## config.mk

```make
export PLATFORM = asap7
export DESIGN_NAME = frame_packer
export DESIGN_NICKNAME = d
export VERILOG_FILES = /design/src/rtl/frame_packer.sv
export SDC_FILE = /design/constraint.sdc
export NUM_CORES = 1
export LEC_CHECK = 0
export CAP_MARGIN = 20
export CORE_MARGIN = 1
export CORE_UTILIZATION = 55
export CORNER = TC
export DETAILED_ROUTE_END_ITERATION = 16
export DONT_BUFFER_PORTS = 1
export PLACE_DENSITY = 0.73
export SETUP_SLACK_MARGIN = 10.0
export SLEW_MARGIN = 40
export SYNTH_ARGS = -nofsm -noshare
export SYNTH_HDL_FRONTEND = slang
export SYNTH_SLANG_ARGS = --single-unit
export TNS_END_PERCENT = 10
```

## constraint.sdc

```tcl
# times in ps, capacitances in fF
create_clock -name clk -period 695 [get_ports clk]
set_input_delay 69.5 -clock clk [delete_from_list [all_inputs] [get_ports clk]]
set_output_delay 69.5 -clock clk [all_outputs]
set_load 10 [all_outputs]
```

## src/rtl/frame_packer.sv

```systemverilog
// frame_packer: snapshots a frame of counter words and streams it to a UART
// transmitter as header (A5 5A SEQ DROPS), payload bytes and a checksum byte.
module frame_packer #(
   parameter int NUM_WORDS  = 4,
   parameter int RESOLUTION = 16
) (
   input  logic                            clk,
   input  logic                            reset,
   input  logic [NUM_WORDS*RESOLUTION-1:0] frame_data,
   input  logic                            frame_strobe,
   output logic [7:0]                      tx_byte,
   output logic                            tx_valid,
   input  logic                            tx_ready,
   output logic                            busy,
   output logic                            overflow
);

   localparam int DATA_W    = NUM_WORDS * RESOLUTION;
   localparam int NUM_BYTES = DATA_W / 8;
   localparam int IDX_W     = (NUM_BYTES > 4) ? $clog2(NUM_BYTES) : 2;

   localparam logic [IDX_W-1:0] IDX_SEQ  = IDX_W'(2);
   localparam logic [IDX_W-1:0] LAST_HDR = IDX_W'(3);
   localparam logic [IDX_W-1:0] LAST_PAY = IDX_W'(NUM_BYTES - 1);

   typedef enum logic [1:0] {IDLE, HEADER, PAYLOAD, CHECK} state_t;

   state_t            state, state_next;
   logic [IDX_W-1:0]  idx, idx_next;
   logic [DATA_W-1:0] snapshot;
   logic [7:0]        seq;        // frame counter, bumps when CHECK transfers
   logic [7:0]        drop_cnt;   // frames dropped since the last latch
   logic [7:0]        drops;      // drop count carried in the current header
   logic [7:0]        csum;       // running sum of SEQ, DROPS and payload
   logic              xfer;       // a byte moves this cycle
   logic              latch;      // capture frame_data and start a frame
   logic              drop;       // strobe arrived while busy, frame lost
   logic              sum_byte;   // current byte contributes to the checksum

   assign xfer = tx_valid & tx_ready;

   // Next-state, byte selection and latch/drop decisions.
   always_comb begin
      // NOTE: every output of this block gets a default first so no path leaves one unassigned (no latches).
      state_next = state;
      idx_next   = idx;
      latch      = 1'b0;
      sum_byte   = 1'b0;
      tx_byte    = 8'h00;
      tx_valid   = (state != IDLE);
      busy       = (state != IDLE);
      unique case (state)
         IDLE: begin
            if (frame_strobe) begin
               latch      = 1'b1;
               state_next = HEADER;
               idx_next   = '0;
            end
         end
         HEADER: begin
            if (idx == '0)           tx_byte = 8'hA5;
            else if (idx == IDX_W'(1)) tx_byte = 8'h5A;
            else if (idx == IDX_SEQ) tx_byte = seq;
            else                     tx_byte = drops;
            sum_byte = (idx >= IDX_SEQ);
            if (xfer) begin
               if (idx == LAST_HDR) begin
                  state_next = PAYLOAD;
                  idx_next   = '0;
               end else begin
                  idx_next = idx + IDX_W'(1);
               end
            end
         end
         PAYLOAD: begin
            // Word k sits at bit k*RESOLUTION, LSB first, so payload byte p is
            // simply byte p of the snapshot.
            tx_byte  = snapshot[8*int'(idx) +: 8];
            sum_byte = 1'b1;
            if (xfer) begin
               if (idx == LAST_PAY) begin
                  state_next = CHECK;
                  idx_next   = '0;
               end else begin
                  idx_next = idx + IDX_W'(1);
               end
            end
         end
         CHECK: begin
            tx_byte = csum;
            if (xfer) begin
               idx_next = '0;
               // A strobe on the final transfer chains straight into a new frame.
               if (frame_strobe) begin
                  latch      = 1'b1;
                  state_next = HEADER;
               end else begin
                  state_next = IDLE;
               end
            end
         end
         default: state_next = IDLE;
      endcase
      drop = frame_strobe & (state != IDLE) & ~latch;
   end

   // State, counters, checksum and sticky overflow.
   always_ff @(posedge clk) begin
      // NOTE: sequential state is written with non-blocking assignments only.
      if (reset) begin
         state    <= IDLE;
         idx      <= '0;
         seq      <= 8'h00;
         drop_cnt <= 8'h00;
         drops    <= 8'h00;
         csum     <= 8'h00;
         overflow <= 1'b0;
      end else begin
         state <= state_next;
         idx   <= idx_next;
         if (state == CHECK && xfer) seq <= seq + 8'd1;
         if (latch) begin
            drops    <= drop_cnt;
            drop_cnt <= 8'h00;
            csum     <= 8'h00;
         end else begin
            if (drop) begin
               overflow <= 1'b1;
               if (drop_cnt != 8'hFF) drop_cnt <= drop_cnt + 8'd1;
            end
            if (xfer && sum_byte) csum <= csum + tx_byte;
         end
      end
   end

   // Frame snapshot, written only on latch.
   always_ff @(posedge clk) begin
      // NOTE: the snapshot is a data register with no reset; it is always rewritten before it is read.
      if (latch && !reset) snapshot <= frame_data;
   end

endmodule

```

## asap7_excerpts/config.mk

```make
# From asap7/config.mk (excerpt)
# A value set with ?= is a default, which the design's own settings replace.
export DONT_USE_CELLS          = *x1p*_ASAP7* *xp*_ASAP7*
export DONT_USE_CELLS          += SDF* ICG*
export MIN_ROUTING_LAYER       ?= M2
export MIN_CLK_ROUTING_LAYER   ?= M4
export MAX_ROUTING_LAYER       ?= M7
```

## asap7_excerpts/tech.lef

```lef
# From asap7/lef/asap7_tech_1x_201209.lef (excerpt)
LAYER M1
  TYPE ROUTING ;
  DIRECTION VERTICAL ;
  PITCH 0.036 ;
  WIDTH 0.018 ;
END M1
LAYER M2
  TYPE ROUTING ;
  DIRECTION HORIZONTAL ;
  WIDTH 0.018 ;
  PITCH 0.045 0.036 ;
END M2
LAYER M3
  TYPE ROUTING ;
  DIRECTION VERTICAL ;
  PITCH 0.036 ;
  WIDTH 0.018 ;
END M3
LAYER M4
  TYPE ROUTING ;
  DIRECTION HORIZONTAL ;
  PITCH 0.048 ;
  WIDTH 0.024 ;
END M4
LAYER M5
  TYPE ROUTING ;
  DIRECTION VERTICAL ;
  PITCH 0.048 ;
  WIDTH 0.024 ;
END M5
LAYER M6
  TYPE ROUTING ;
  DIRECTION HORIZONTAL ;
  PITCH 0.064 ;
  WIDTH 0.032 ;
END M6
LAYER M7
  TYPE ROUTING ;
  DIRECTION VERTICAL ;
  PITCH 0.064 ;
  WIDTH 0.032 ;
  TYPE ROUTING ;
  DIRECTION VERTICAL ;
END M7
# From asap7/lef/asap7sc7p5t_28_R_1x_220121a.lef (excerpt)
SITE asap7sc7p5t
  CLASS CORE ;
  SIZE 0.054 BY 0.270 ;
END asap7sc7p5t
```

## asap7_excerpts/setRC.tcl

```tcl
# From asap7/setRC.tcl (excerpt)
# kohm/um and fF/um, for estimates until the routed wires are extracted.
set_layer_rc -layer M2 -resistance 4.62311E-02 -capacitance 1.84542E-01
set_layer_rc -layer M3 -resistance 3.63251E-02 -capacitance 1.53955E-01
set_layer_rc -layer M4 -resistance 2.03083E-02 -capacitance 1.89434E-01
set_layer_rc -layer M5 -resistance 1.93005E-02 -capacitance 1.71593E-01
set_layer_rc -layer M6 -resistance 1.18619E-02 -capacitance 1.76146E-01
set_layer_rc -layer M7 -resistance 1.25311E-02 -capacitance 1.47030E-01
set_wire_rc -signal -resistance 3.23151E-02 -capacitance 1.73323E-01
set_wire_rc -clock -resistance 5.13971E-02 -capacitance 1.44549E-01
```

## asap7_excerpts/cells.lib

```liberty
/* An excerpt, not the whole library; the values are those that the flow read. Cells: for some kinds
   of gate, the type with the most instances after synthesis of run 1. Some cells of the worst setup
   path after layout of run 1 are included. Some of that path's arcs have their delay table, in
   full. Where several tables fit an arc's edges, the slowest sets its delay; tables that set no
   delay on this path are left out. The other tables are samples, cut to their first index points.
   Units and nominal conditions, the same in each file, are given once. Everything else is left out.
   */
/* asap7/lib/NLDM/asap7sc7p5t_AO_RVT_TT_nldm_211120.lib.gz */
library (asap7sc7p5t_AO_RVT_TT_nldm_211120) {
  delay_model : table_lookup;
  capacitive_load_unit (1,ff);
  leakage_power_unit : "1pW";
  time_unit : "1ps";
  voltage_unit : "1V";
  nom_temperature : 25;
  nom_voltage : 0.7;
  operating_conditions (PVT_0P7V_25C) {
    process : 1;
    temperature : 25;
    voltage : 0.7;
  }
  cell (AO21x1_ASAP7_75t_R) {
    area : 0.08748;
    leakage_power () {
      value : 121.333;
    }
    pin (Y) {
      direction : output;
      function : "(A1 * A2) + (B)";
      max_capacitance : 46.08;
    }
    pin (A1) {
      direction : input;
      capacitance : 0.556025;
    }
    pin (A2) {
      direction : input;
      capacitance : 0.57002;
    }
    pin (B) {
      direction : input;
      capacitance : 0.570737;
    }
  }
}
/* asap7/lib/NLDM/asap7sc7p5t_INVBUF_RVT_TT_nldm_220122.lib.gz */
library (asap7sc7p5t_INVBUF_RVT_TT_nldm_211120) {
  lu_table_template (delay_template_7x7_x1) {
    variable_1 : input_net_transition;
    variable_2 : total_output_net_capacitance;
  }
  cell (INVx1_ASAP7_75t_R) {
    area : 0.04374;
    pin (Y) {
      direction : output;
      function : "!A";
      max_capacitance : 46.08;
      timing () {
        related_pin : "A";
        timing_sense : negative_unate;
        timing_type : combinational;
        cell_fall (delay_template_7x7_x1) {
          index_1 ("5, 10, 20, 40, 80, 160, 320");
          index_2 ("0.72, 1.44, 2.88, 5.76, 11.52, 23.04, 46.08");
          values ( \
            "6.00518, 8.39622, 13.0781, 22.4237, 41.1426, 78.379, 153.031", \
            "7.71302, 10.1596, 14.8368, 24.1492, 42.761, 80.0613, 154.617", \
            "10.1061, 13.3743, 18.4017, 27.697, 46.399, 83.5346, 158.105", \
            "13.269, 17.8226, 24.5832, 35.049, 53.655, 90.7296, 165.181", \
            "17.3575, 23.7179, 33.1966, 47.1425, 68.0362, 105.158, 179.514", \
            "22.5185, 31.2389, 44.3655, 63.7283, 92.1292, 134.491, 208.906", \
            "28.6074, 40.4989, 58.5851, 85.3283, 124.678, 182.428, 267.697" \
          );
        }
      }
    }
    pin (A) {
      direction : input;
      capacitance : 0.619928;
    }
  }
}
/* asap7/lib/NLDM/asap7sc7p5t_OA_RVT_TT_nldm_211120.lib.gz */
library (asap7sc7p5t_OA_RVT_TT_nldm_211120) {
  lu_table_template (delay_template_7x7_x1) {
    variable_1 : input_net_transition;
    variable_2 : total_output_net_capacitance;
  }
  cell (OA211x2_ASAP7_75t_R) {
    area : 0.11664;
    pin (Y) {
      direction : output;
      function : "(A1 * B * C) + (A2 * B * C)";
      max_capacitance : 92.16;
      timing () {
        related_pin : "C";
        timing_sense : positive_unate;
        timing_type : combinational;
        when : "(A1 * A2 * B)";
        cell_fall (delay_template_7x7_x1) {
          index_1 ("5, 10, 20, 40, 80, 160, 320");
          index_2 ("1.44, 2.88, 5.76, 11.52, 23.04, 46.08, 92.16");
          values ( \
            "37.0058, 41.0607, 47.5157, 58.1901, 77.7215, 115.512, 190.652", \
            "38.6479, 42.7264, 49.1665, 59.8445, 79.4002, 117.215, 192.336", \
            "42.104, 46.1781, 52.5883, 63.3702, 82.926, 120.724, 195.861", \
            "49.774, 53.8421, 60.2916, 71.0875, 90.6308, 128.458, 203.58", \
            "64.0913, 68.2256, 74.6866, 85.4773, 104.973, 142.811, 217.838", \
            "86.499, 91.0953, 98.195, 109.334, 129.061, 166.855, 241.953", \
            "118.42, 123.889, 131.769, 143.737, 163.894, 201.632, 276.585" \
          );
        }
      }
    }
    pin (A1) {
      direction : input;
      capacitance : 0.488092;
    }
    pin (A2) {
      direction : input;
      capacitance : 0.516908;
    }
    pin (B) {
      direction : input;
      capacitance : 0.393812;
    }
    pin (C) {
      direction : input;
      capacitance : 0.404454;
    }
  }
}
/* asap7/lib/NLDM/asap7sc7p5t_SEQ_RVT_TT_nldm_220123.lib */
library (asap7sc7p5t_SEQ_RVT_TT_nldm_220123) {
  power_lut_template (passive_power_template_7x1) {
    variable_1 : input_transition_time;
  }
  cell (DFFHQNx1_ASAP7_75t_R) {
    area : 0.2916;
    leakage_power () {
      value : 229.737;
    }
    pin (QN) {
      direction : output;
      function : "IQN";
      max_capacitance : 46.08;
    }
    pin (CLK) {
      direction : input;
      capacitance : 0.474736;
      internal_power () {
        when : "(!D * !QN)";
        fall_power (passive_power_template_7x1) {
          index_1 ("5, 10");
          values ( \
            "0.573837, 0.570405" \
          );
        }
      }
    }
    pin (D) {
      direction : input;
      capacitance : 0.558822;
    }
    ff (IQN,IQNN) {
      clocked_on : "CLK";
      next_state : "!D";
    }
  }
}
/* asap7/lib/NLDM/asap7sc7p5t_SIMPLE_RVT_TT_nldm_211120.lib.gz */
library (asap7sc7p5t_SIMPLE_RVT_TT_nldm_211120) {
  cell (NAND2x1_ASAP7_75t_R) {
    area : 0.08748;
    leakage_power () {
      value : 91.2355;
    }
    pin (Y) {
      direction : output;
      function : "(!A) + (!B)";
      max_capacitance : 46.08;
    }
    pin (A) {
      direction : input;
      capacitance : 0.990183;
    }
    pin (B) {
      direction : input;
      capacitance : 0.990331;
    }
  }
  cell (NOR2x1_ASAP7_75t_R) {
    area : 0.08748;
    leakage_power () {
      value : 82.0628;
    }
    pin (Y) {
      direction : output;
      function : "(!A * !B)";
      max_capacitance : 46.08;
    }
    pin (A) {
      direction : input;
      capacitance : 1.00136;
    }
    pin (B) {
      direction : input;
      capacitance : 1.01718;
    }
  }
}
```

## Cells and area after synthesis of run 1, for the excerpt's cell types

Cells by type:

| cell type | count | total area (um^2) |
|---|---|---|
| DFFHQNx1 | 102 | 29.743 |
| AO21x1 | 97 | 8.486 |
| NOR2x1 | 66 | 5.774 |
| NAND2x1 | 44 | 3.849 |
| INVx1 | 41 | 1.793 |
| OA211x2 | 26 | 3.033 |
| other types (33) | 248 | 27.687 |
| total | 624 | 80.365 |

## Worst setup path after layout of run 1, arc by arc

With extracted wires. A load is pins plus wire; the timer also models wire resistance, so a delay can differ from the table's value at that load.

- Kind: register to output
- Clock arrival at the launching flip-flop: 67.7 ps

Arc by arc:

| cell type | arc | edges | wire delay to the input (ps) | input transition (ps) | load capacitance (fF) | arc delay (ps) |
|---|---|---|---|---|---|---|
| DFFHQNx1 | CLK -> QN | rise -> rise | 0.0 | 31.1 | 16.05 | 120.7 |
| INVx1 | A -> Y | rise -> fall | 4.0 | 156.2 | 6.41 | 65.8 |
| OA211x2 | C -> Y | fall -> fall | 1.0 | 79.5 | 0.77 | 62.0 |
| OR3x1 | B -> Y | fall -> fall | 0.1 | 14.4 | 0.45 | 28.3 |
| OA211x2 | B -> Y | fall -> fall | 0.0 | 12.6 | 1.50 | 37.8 |
| AOI21x1 | B -> Y | fall -> rise | 0.2 | 15.6 | 4.42 | 27.6 |
| INVx1 | A -> Y | rise -> fall | 1.3 | 46.8 | 1.80 | 20.6 |
| AO21x1 | B -> Y | fall -> fall | 0.1 | 23.5 | 10.30 | 57.4 |

- Arrival: 495.7 ps
- Data required time: 625.5 ps
- Path slack: 129.8 ps

==> impl_metrics.csv, run 1 <==
group,metric,value,unit
status,status,"complete, no violations",
final_layout,area_growth,7.27,%
power_and_ir_drop,combinationalPowerShare,0.237,
worst_setup_path,r2r_cells,10,
clock_network,clk_latency,69,ps
power_and_ir_drop,power.switching,0.135,mW
worst_setup_path,start_kind,"register",
worst_setup_path,required,626,ps
route,route.vias.total,5517,
synthesis,synth_flop_cell,"DFFHQNx1",
die,row_count,44,
placed_design,io_buffer_count,0,
die,io_pins,79,
power_and_ir_drop,intPower,0.324,mW
sta,tightest_slew,156,ps
worst_setup_path,r2r-start,"idx[1]$_SDFFE_PP0P_",
route,via_per_inst,7.39,
power_and_ir_drop,clkPwrFrac,0.266,
power_and_ir_drop,seqPwrFrac,0.498,
placed_design,gp_congestion,0.557,
clock_network,cts_tree,"built",
placed_design,dp_hpwl,1120,microns
synthesis,async_flop_share,0,
synthesis,ys_seq_area_frac,0.370,
worst_setup_path,reg2reg_slack,136,ps
final_layout,n_antenna_cell,0,
sta,min_period_over_period,0.813,
power_and_ir_drop,power_density,5330,nW/um^2
sta,skew,4.59,ps
sta,fin_tns_setup,0,ps
synthesis,netlist_area,80.4,sq um
global_routing,overflow,0,
clock_network,clk_pin_slew,31,ps
synthesis,synth-seq-cells,102,
die,die_area,198,sq um
clock_network,cts-resized-gates,0,
route,wl_per_cell,2.02,microns
route,ant_nets,0,
global_routing,grt_usage,0.0946,
power_and_ir_drop,p_sw_frac,0.295,
synthesis,synth_cell_types,39,
sta,hold_viol,0,
worst_setup_path,worst-setup-path-type,"reg2out",
final_layout,drive_gt1_frac,0.299,
worst_setup_path,cp_max_fo,21,
final_layout,mostFrequentLayoutCells,"DFFHQNx1 (101), AO21x1 (97), NOR2x1 (66)",
sta,slew_violations,0,
sta,grt_setup_unrepaired,"false",
route,wirelength,1510,microns
die,core-area,143,sq um
clock_network,clock_tree.root_cell,"BUFx4",
worst_hold_path,hold_class,"in2reg",
synthesis,synth.avg_cell_area,0.129,sq um
sta,finalCriticalPeriod,565,ps
global_routing,grt_pass1_vias,5002,
power_and_ir_drop,vdd_drop_max,1700,uV
sta,slew_headroom,0.512,
worst_setup_path,worstSetupEndpoint,"tx_byte[6]",
synthesis,synth_cells,624,
die,die_h,14.1,microns
synthesis,yosysWarnings,1,
route,dr.pass1.iters,4,
worst_setup_path,worstPathArrival,496,ps
final_layout,final_common_cell,"DFFHQNx1",
global_routing,grt_pass1_wl,2400,microns
power_and_ir_drop,power,0.459,mW
flow_run,maxCapViolations,0,
die,initial_core_util,0.562,
die,die_w,14.1,microns
worst_setup_path,setup.worst_path.start,"idx[1]$_SDFFE_PP0P_",
synthesis,synthesis.nets,693,
sta,max_freq,1770,MHz
clock_network,clockBufferDepth,2,
global_routing,grt_max_degree,46,
clock_network,postCtsSetupBuffers,0,
route,drtIter0Drc,142,
final_layout,nets,723,
clock_network,ctsHtreeMaxLevel,3,
sta,setup_viol,0,
power_and_ir_drop,p_leak,73.9,nW
clock_network,cts.sinks,102,
worst_setup_path,worst_setup_path_end_kind,"primary output",
route,remaining_drc_errors,0,
clock_network,numCtsBuffers,9,
worst_setup_path,r2r-end,"csum[6]$_SDFFE_PP0P_",
==> cells in the mapped netlist (4+ instances only) <==
library cell / number / share of area
AO211x2: 4 / 0.012
BUFx2: 27 / 0.024
OR3x1: 17 / 0.019
BUFx6f: 6 / 0.011
OR2x2: 7 / 0.0076
OA21x2: 23 / 0.029
AND3x1: 35 / 0.038
AOI22x1: 8 / 0.015
XNOR2x2: 9 / 0.018
MAJx2: 4 / 0.0065
NAND2x1: 44 / 0.048
INVx2: 4 / 0.0029
INVx1: 41 / 0.022
AO221x1: 5 / 0.0091
OA211x2: 26 / 0.038
AND2x2: 34 / 0.037
NOR2x1: 66 / 0.072
AOI221x1: 11 / 0.028
AO21x1: 97 / 0.11
OAI21x1: 13 / 0.019
AOI21x1: 8 / 0.012
DFFHQNx1: 102 / 0.37
AO32x1: 4 / 0.0058
==> area by class of cell <==
cell class | count | area, sq um
sequential | 102 | 29.8
fill | 739 | 56.8
timing repair buffer | 60 | 4.71
inverter | 45 | 2.03
tap | 88 | 2.57
clock buffer | 12 | 1.87
multi-input combinational | 436 | 44.6
clock inverter | 4 | 0.700
==> worst min-delay path by stage <==
| stage | from | end | slack, ps | cells after the start |
|---|---|---|---|---|
| floorplan | drop_cnt[7]$_SDFFE_PP0P_ | drop_cnt[7]$_SDFFE_PP0P_ | 57 | 1 |
| global placement | drop_cnt[7]$_SDFFE_PP0P_ | drop_cnt[7]$_SDFFE_PP0P_ | 62 | 1 |
| detailed placement | drop_cnt[7]$_SDFFE_PP0P_ | drop_cnt[7]$_SDFFE_PP0P_ | 62 | 1 |
| CTS | frame_data[42] | snapshot[42]$_DFFE_PP_ | 0.07 | 1 |
| global route | reset | idx[1]$_SDFFE_PP0P_ | 4 | 2 |
| finish | reset | idx[1]$_SDFFE_PP0P_ | 8 | 2 |
==> state kept, by name, summed over array words and instances, names as in the netlist <==
| name | count |
|---|---|
| idx | 3 |
| drops | 8 |
| drop_cnt | 8 |
| overflow | 1 |
| seq | 8 |
| state | 2 |
| csum | 8 |
| snapshot | 64 |
==> metrics by stage <==
stage	setup WS (ps)	cell area, sq um	hold slack, ps	utilization	instances
floorplan	242	80.4	56.8	-	624
global placement	148	79.4	62.2	0.555	676
detailed placement	143	79.8	62.0	0.558	678
CTS	132	85.8	0.0700	0.600	742
global route	114	86.2	3.68	0.603	747
finish	130	86.2	7.74	0.603	747
==> layer usage <==
layer  wire length (microns)  share of wire  global-route usage  vias to the layer above
M4                       115          0.076              0.0380                       55
M7                         0              0                   0                        -
M5                        55          0.036              0.0283                        0
M2                       620           0.41               0.217                     2960
M1                         -              -                   -                     2214
M3                       720           0.48               0.179                      288
M6                         0              0                   0                        0
==> timing repair <==
| item | CTS | global route |
|---|---|---|
| hold buffers | 48 | 5 |
| endpoints found under the hold margin | 48 | 5 |
| endpoints found under the setup margin | 0 | 0 |
==> power by group through the flow <==
| stage | Clock, mW | Combinational (mW) | Sequential, mW |
|---|---|---|---|
| floorplan | 0 | 0.103 | 0.231 |
| global placement | 0 | 0.101 | 0.236 |
| detailed placement | 0 | 0.103 | 0.236 |
| CTS | 0.123 | 0.108 | 0.229 |
| global route | 0.129 | 0.114 | 0.230 |
| finish | 0.122 | 0.109 | 0.229 |
==> worst max-delay path, stage by stage (launching register included) <==
cell and delay [ps]:
DFFHQNx1 121, INVx1 66, OA211x2 62, OR3x1 28
OA211x2 38, AOI21x1 28, INVx1 21, AO21x1 57
==> cells by family after synthesis <==
group / count (synthesis) / synth area share
flops: 102 / 0.370
fa+ha+maj: 5 / 0.00907
compound gates: 210 / 0.293
buf+inv: 86 / 0.0751
xor+xnor: 10 / 0.0200
simple gates: 211 / 0.233
Power figures use the tool's default switching activity.
==> run 2, diff against run 1 <==
ABC_AREA = 1   (was not set)
clock period = 575 ps   (was 695 ps; I/O delays follow)
==> run 2 against run 1 <==
Via count increased by 2.3%. Cell area up 7.1%. Synthesized area grew 1.9%. Die area is 1.7% higher. Highest routed layer unchanged. Clock skew up 0.99 ps. Routed wire length increased by 3.6%. First-iteration DRC count fell by 9.9%. Critical path type unchanged. Final cell count increased by 14%. Setup slack worse by 60 ps. Flip-flop and latch count unchanged.
==> impl_metrics.csv, run 2 <==
group,metric,value,unit
clock_network,numCtsBuffers,9,
synthesis,synth_cells,661,
synthesis,synth_top_area_share,0.363,
die,core-area,144,sq um
route,m3WireLength,757,microns
global_routing,grt_usage,0.0966,
die,die_area,202,sq um
route,drtIter0Drc,128,
global_routing,grt_pass1_wl,2450,microns
worst_setup_path,required,518,ps
synthesis,synth_compound_area_frac,0.277,
worst_setup_path,start_kind,"register",
worst_setup_path,critical_path.cell_chain,"BUFx3 -> NOR2x2 -> AO21x1 -> OR3x1 -> NAND2x1 -> OAI21x1 -> AO21x1",
sta,finalWorstSetupSlack,69.5,ps
final_layout,mostFrequentLayoutCells,"NOR2x1 (131), BUFx2 (110), DFFHQNx1 (101)",
synthesis,yosysWarnings,1,
synthesis,async_flop_share,0,
sta,slew_headroom,0.500,
synthesis,netlist_area,81.9,sq um
clock_network,clockBufferDepth,2,
route,remaining_drc_errors,0,
synthesis,synth_flop_cell,"DFFHQNx1",
final_layout,largest_register_ffs,64,
final_layout,drive_gt1_frac,0.263,
worst_setup_path,critPathBufInv,1,
placed_design,io_buffer_count,0,
sta,grt_setup_unrepaired,"false",
die,initial_core_util,0.568,
worst_setup_path,worst_setup_path_end_kind,"primary output",
status,status,"complete, no violations",
worst_setup_path,crit_cells,7,
route,wl_m2,631,microns
die,row_count,44,
worst_hold_path,hold_class,"in2reg",
final_layout,regArea,29.8,sq um
placed_design,dp_hpwl,1130,microns
worst_setup_path,critical_path.most_common_cell,"AO21x1",
worst_setup_path,cp_max_fo,33,
sta,finalCriticalPeriod,506,ps
worst_setup_path,crit_family,"compound AO/OA/AOI/OAI gates",
final_layout,nets,829,
synthesis,synth-simple-area-share,0.264,
sta,slew_violations,0,
worst_setup_path,max_stage_delay,83,ps
route,wirelength,1570,microns
clock_network,cts.sinks,102,
worst_setup_path,setup.worst_path.start,"idx[0]$_SDFFE_PP0P_",
worst_setup_path,worst-setup-path-type,"reg2out",
route,dr.pass1.iters,3,
global_routing,grt_pass1_vias,5182,
worst_setup_path,worstPathArrival,448,ps
final_layout,stdcell_count,853,
placed_design,gp_congestion,0.546,
sta,hold_viol,0,
sta,setup_viol,0,
worst_setup_path,worstSetupEndpoint,"tx_byte[7]",
die,die_w,14.2,microns
power_and_ir_drop,power,0.979,mW
synthesis,ys_seq_area_frac,0.363,
sta,tightest_slew,160,ps
placed_design,dp_cells,728,
worst_setup_path,r2r-end,"csum[4]$_SDFFE_PP0P_",
clock_network,clock_tree.root_cell,"BUFx4",
final_layout,fillers,716,
sta,max_freq,1980,MHz
worst_setup_path,worst_path_max_delay_cell,"DFFHQNx2",
clock_network,cts-resized-gates,0,
synthesis,synth-seq-cells,102,
final_layout,area_growth,12.7,%
synthesis,synth.area.top_cells,"DFFHQNx1 (36%), NOR2x1 (14%), AO21x1 (9.8%)",
final_layout,regMostFlops,"snapshot",
synthesis,synth_xor_area_frac,0.00801,
synthesis,synth_cell_types,35,
power_and_ir_drop,p_leak,76.4,nW
placed_design,dp_slack,119,ps
route,route.vias.total,5643,
worst_setup_path,r2r_cells,13,
sta,min_period_over_period,0.879,
power_and_ir_drop,power_density,10600,nW/um^2
clock_network,cts_tree,"built",
clock_network,ctsHtreeMaxLevel,3,
final_layout,n_antenna_cell,0,
die,die_h,14.2,microns
route,wl_m4,131,microns
synthesis,synth_commonest_cells,"NOR2x1 (131), DFFHQNx1 (102), AO21x1 (92)",
clock_network,clk_pin_slew,33,ps
power_and_ir_drop,vdd_drop_max,2560,uV
final_layout,multi_input_area,45.1,sq um
synthesis,synth.most_common_cell,"NOR2x1",
route,wl_per_cell,1.84,microns
synthesis,synth_comb_area_leader,"compound AO/OA/AOI/OAI gates",
worst_setup_path,r2r-start,"idx[0]$_SDFFE_PP0P_",
sta,fin_tns_setup,0,ps
flow_run,maxCapViolations,0,
clock_network,clk_latency,70,ps
die,io_pins,79,
global_routing,grt_max_degree,57,
sta,skew,5.57,ps
synthesis,synth_top_cell_by_area,"DFFHQNx1",
worst_setup_path,reg2reg_slack,118,ps
synthesis,synthesis.nets,730,
route,ant_nets,0,
synthesis,synth.avg_cell_area,0.124,sq um
final_layout,final_common_cell,"NOR2x1",
synthesis,yosys.area_share.adder,0.00249,
route,via_per_inst,6.62,
global_routing,overflow,0,
==> run 2: kinds of logic (layout without fill, tap and decap cells) <==
group,after synthesis,in the layout
and+or+nand+nor,232,232
AOI/OAI and AO/OA,218,218
buffers and inverters,104,208
DFF,102,102
xor gates and xnor gates,4,4
adders and majority gates,1,1
==> run 2: routing by layer <==
layer	vias to the layer above	global-route usage	part of all wire
M1	2345	-	-
M2	2987	0.227	0.40
M3	264	0.182	0.48
M4	47	0.0371	0.084
M5	0	0.0259	0.029
M6	0	0	0
M7	-	0	0
==> run 2: final cells by class <==
| cell class | instances | area share |
|---|---|---|
| Multi-Input combinational cell | 455 | 0.489 |
| Sequential cell | 102 | 0.322 |
| Timing Repair Buffer | 120 | 0.0977 |
| Inverter | 72 | 0.0358 |
| Tap cell | 88 | 0.0278 |
| Clock inverter | 6 | 0.0167 |
| Clock buffer | 10 | 0.0107 |
==> run 2: worst reg2reg max path, delay by kind of cell, from the launching register on <==
| kind | cells | stage delay, ps |
|---|---|---|
| xor gates and xnor gates | 1 | 32 |
| AOI/OAI and AO/OA | 5 | 97 |
| and+or+nand+nor | 3 | 87 |
| buffers and inverters | 3 | 110 |
| DFF | 1 | 86 |
| adders and majority gates | 1 | 33 |
==> run 2: worst min-delay path by stage <==
stage | start | to | slack (ps) | cells after the start
6_report | frame_data[22] | snapshot[22]$_DFFE_PP_ | 5 | 2
3_5_place_dp | drop_cnt[5]$_SDFFE_PP0P_ | drop_cnt[5]$_SDFFE_PP0P_ | 55 | 1
4_1_cts | frame_data[52] | snapshot[52]$_DFFE_PP_ | 1 | 2
3_3_place_gp | drop_cnt[5]$_SDFFE_PP0P_ | drop_cnt[5]$_SDFFE_PP0P_ | 52 | 1
2_1_floorplan | drop_cnt[5]$_SDFFE_PP0P_ | drop_cnt[5]$_SDFFE_PP0P_ | 51 | 1
5_1_grt | frame_data[22] | snapshot[22]$_DFFE_PP_ | -0.6 | 2
==> run 2: repair_timing <==
| action | in CTS | in global routing |
|---|---|---|
| hold endpoints to repair | 65 | 44 |
| hold buffers | 65 | 44 |
| setup buffers | 0 | 0 |
==> run 2: stage by stage <==
step	hold WS [ps]	utilization	area, sq um
after floorplan	51.4	-	81.9
after global placement	52.5	0.567	81.9
after detailed placement	54.8	0.567	81.9
after CTS	1.49	0.617	89.1
after global routing	-0.565	0.640	92.3
final	4.56	0.640	92.3
==> run 2: power breakdown <==
part | internal [mW] | switching, mW
Combinational | 0.182 | 0.261
Clock | 0.0388 | 0.0822
Sequential | 0.346 | 0.0681
Total | 0.567 | 0.411
==> run 3, diff against run 2 <==
ABC_AREA = 0   (was 1)
==> run 3 against run 2 <==
Clock-buffer cell count grew 2. Clock power rose by 12%. Clock skew is 0.67 ps lower. Critical path type unchanged. Critical endpoint is now tx_byte[6]. Highest routed layer unchanged.
==> impl_metrics.csv, run 3 (synthesis gave the netlist of run 1 again) <==
group,metric,value,unit
global_routing,grt_pass1_wl,2440,microns
placed_design,dp_hpwl,1140,microns
worst_hold_path,hold_class,"in2reg",
clock_network,clock_tree.root_cell,"BUFx4",
sta,whs,4.84,ps
clock_network,ctsHtreeMaxLevel,3,
final_layout,final_common_cell,"DFFHQNx1",
sta,max_freq,2000,MHz
final_layout,post-route-util,0.610,
route,ant_nets,0,
route,wl_m4,125,microns
clock_network,numCtsBuffers,9,
worst_setup_path,worst-setup-path-type,"reg2out",
worst_setup_path,setup.worst_path.start,"idx[0]$_SDFFE_PP0P_",
clock_network,clk_pin_slew,32,ps
sta,fin_tns_setup,0,ps
worst_hold_path,worstHoldStart,"frame_data[17]",
placed_design,dp_cells,683,
worst_setup_path,worst_path_max_delay_cell,"DFFHQNx2",
worst_setup_path,critical_path.cell_chain,"BUFx3 -> NAND2x1 -> OA211x2 -> OR3x1 -> OA211x2 -> AOI21x1 -> INVx1 -> AO21x1",
route,wirelength,1530,microns
clock_network,clockBufferDepth,2,
worst_setup_path,r2r-end,"csum[6]$_SDFFE_PP0P_",
die,row_count,44,
power_and_ir_drop,p_leak,75.1,nW
worst_setup_path,start_kind,"register",
sta,hold_viol,0,
clock_network,cts_tree,"built",
placed_design,io_buffer_count,0,
flow_run,maxCapViolations,0,
worst_setup_path,worstPathArrival,443,ps
sta,min_period_over_period,0.871,
worst_setup_path,required,518,ps
global_routing,overflow,0,
route,dr.pass1.iters,4,
die,initial_core_util,0.562,
die,die_h,14.1,microns
power_and_ir_drop,power_density,6250,nW/um^2
placed_design,gp_congestion,0.575,
sta,tightest_slew,125,ps
worst_setup_path,worst_setup_path_end_kind,"primary output",
final_layout,largest_register_ffs,64,
power_and_ir_drop,power,0.545,mW
die,io_pins,79,
global_routing,grt_usage,0.0959,
route,remaining_drc_errors,0,
final_layout,nets,742,
route,wl_m2,617,microns
worst_setup_path,r2r_cells,11,
sta,skew,4.91,ps
worst_setup_path,max_stage_delay,83,ps
worst_hold_path,min_to,"snapshot[17]$_DFFE_PP_",
die,die_w,14.1,microns
sta,grt_setup_unrepaired,"false",
clock_network,cts.sinks,102,
route,route.vias.total,5578,
final_layout,area_growth,8.58,%
route,m3WireLength,736,microns
sta,slew_violations,0,
route,via_per_inst,7.28,
sta,finalCriticalPeriod,501,ps
worst_setup_path,critical_path.most_common_cell,"OA211x2",
clock_network,postCtsSetupBuffers,0,
route,wl_per_cell,2.00,microns
final_layout,regMostFlops,"snapshot",
global_routing,grt_pass1_vias,5299,
die,core-area,143,sq um
global_routing,grt_max_degree,91,
final_layout,drive_gt1_frac,0.319,
die,die_area,198,sq um
worst_setup_path,r2r-start,"idx[0]$_SDFFE_PP0P_",
status,status,"complete, no violations",
sta,setup_viol,0,
final_layout,n_antenna_cell,0,
power_and_ir_drop,vdd_drop_max,1770,uV
route,drtIter0Drc,191,
clock_network,clk_latency,69,ps
worst_setup_path,reg2reg_slack,124,ps
worst_setup_path,cp_max_fo,27,
final_layout,mostFrequentLayoutCells,"DFFHQNx1 (101), AO21x1 (97), BUFx2 (67)",
sta,slew_headroom,0.609,
worst_hold_path,hold_path_depth,2,
final_layout,stdcell_count,766,
run 3: cell count changes in the layout (fill, tap and decap cells not counted), moves of 8 or more:
cell      change
AND2x2       +17
NAND2x1      +10
INVx1        -23
AOI21x1      -36
AND3x1       +16
OAI21x1      -38
OA211x2      +23
BUFx2        -43
AOI22x1       +8
AOI221x1     +11
OR3x1        +10
NOR2x1       -65
run 3: report_power, final:
part           leakage [nW]  switching, mW  internal (mW)
clock                  2.71         0.0754         0.0603
sequential             23.1         0.0215          0.253
combinational          49.3         0.0651         0.0692
total                  75.1          0.162          0.383
run 3: worst max path at each step:
| stage | cells after the start | end |
|---|---|---|
| final | 8 | tx_byte[6] |
| after global routing | 8 | tx_byte[6] |
| after CTS | 8 | tx_byte[6] |
| after detailed placement | 11 | csum[7]$_SDFFE_PP0P_ |
| after global placement | 11 | csum[7]$_SDFFE_PP0P_ |
| after floorplan | 12 | csum[6]$_SDFFE_PP0P_ |
run 3: area by class of cell:
type,instances,area [sq um]
clock buffers,12,1.68
clock inverters,4,0.598
fillers,735,55.8
inverters,45,2.03
multi-input cells,436,44.6
flip-flops and latches,102,29.8
well taps,88,2.57
repair buffers,79,6.05
run 3: critical path: cells and delay by family, from the launching register on:
| family | cells | cell delay, ps |
|---|---|---|
| simple gates | 2 | 45 |
| compound gates | 4 | 162 |
| buf+inv | 2 | 75 |
| flops | 1 | 83 |
run 3: metrics by stage:
| stage | instance area (sq um) | setup WS (ps) |
|---|---|---|
| floorplan | 80.4 | 122 |
| global placement | 80.1 | 136 |
| detailed placement | 80.1 | 128 |
| CTS | 87.0 | 76.2 |
| global route | 87.3 | 60.2 |
| finish | 87.3 | 74.2 |
run 3: timing repair:
action,in CTS,in global routing
endpoints found under the hold margin,63,3
resized for setup,0,0
hold buffers,64,3
run 3: metal layers:
layer	track usage	up-vias	part of all wire
M2	0.214	2990	0.40
M4	0.0356	61	0.082
M1	-	2251	-
M7	0	-	0
M6	0	0	0
M5	0.0272	0	0.035
M3	0.190	276	0.48
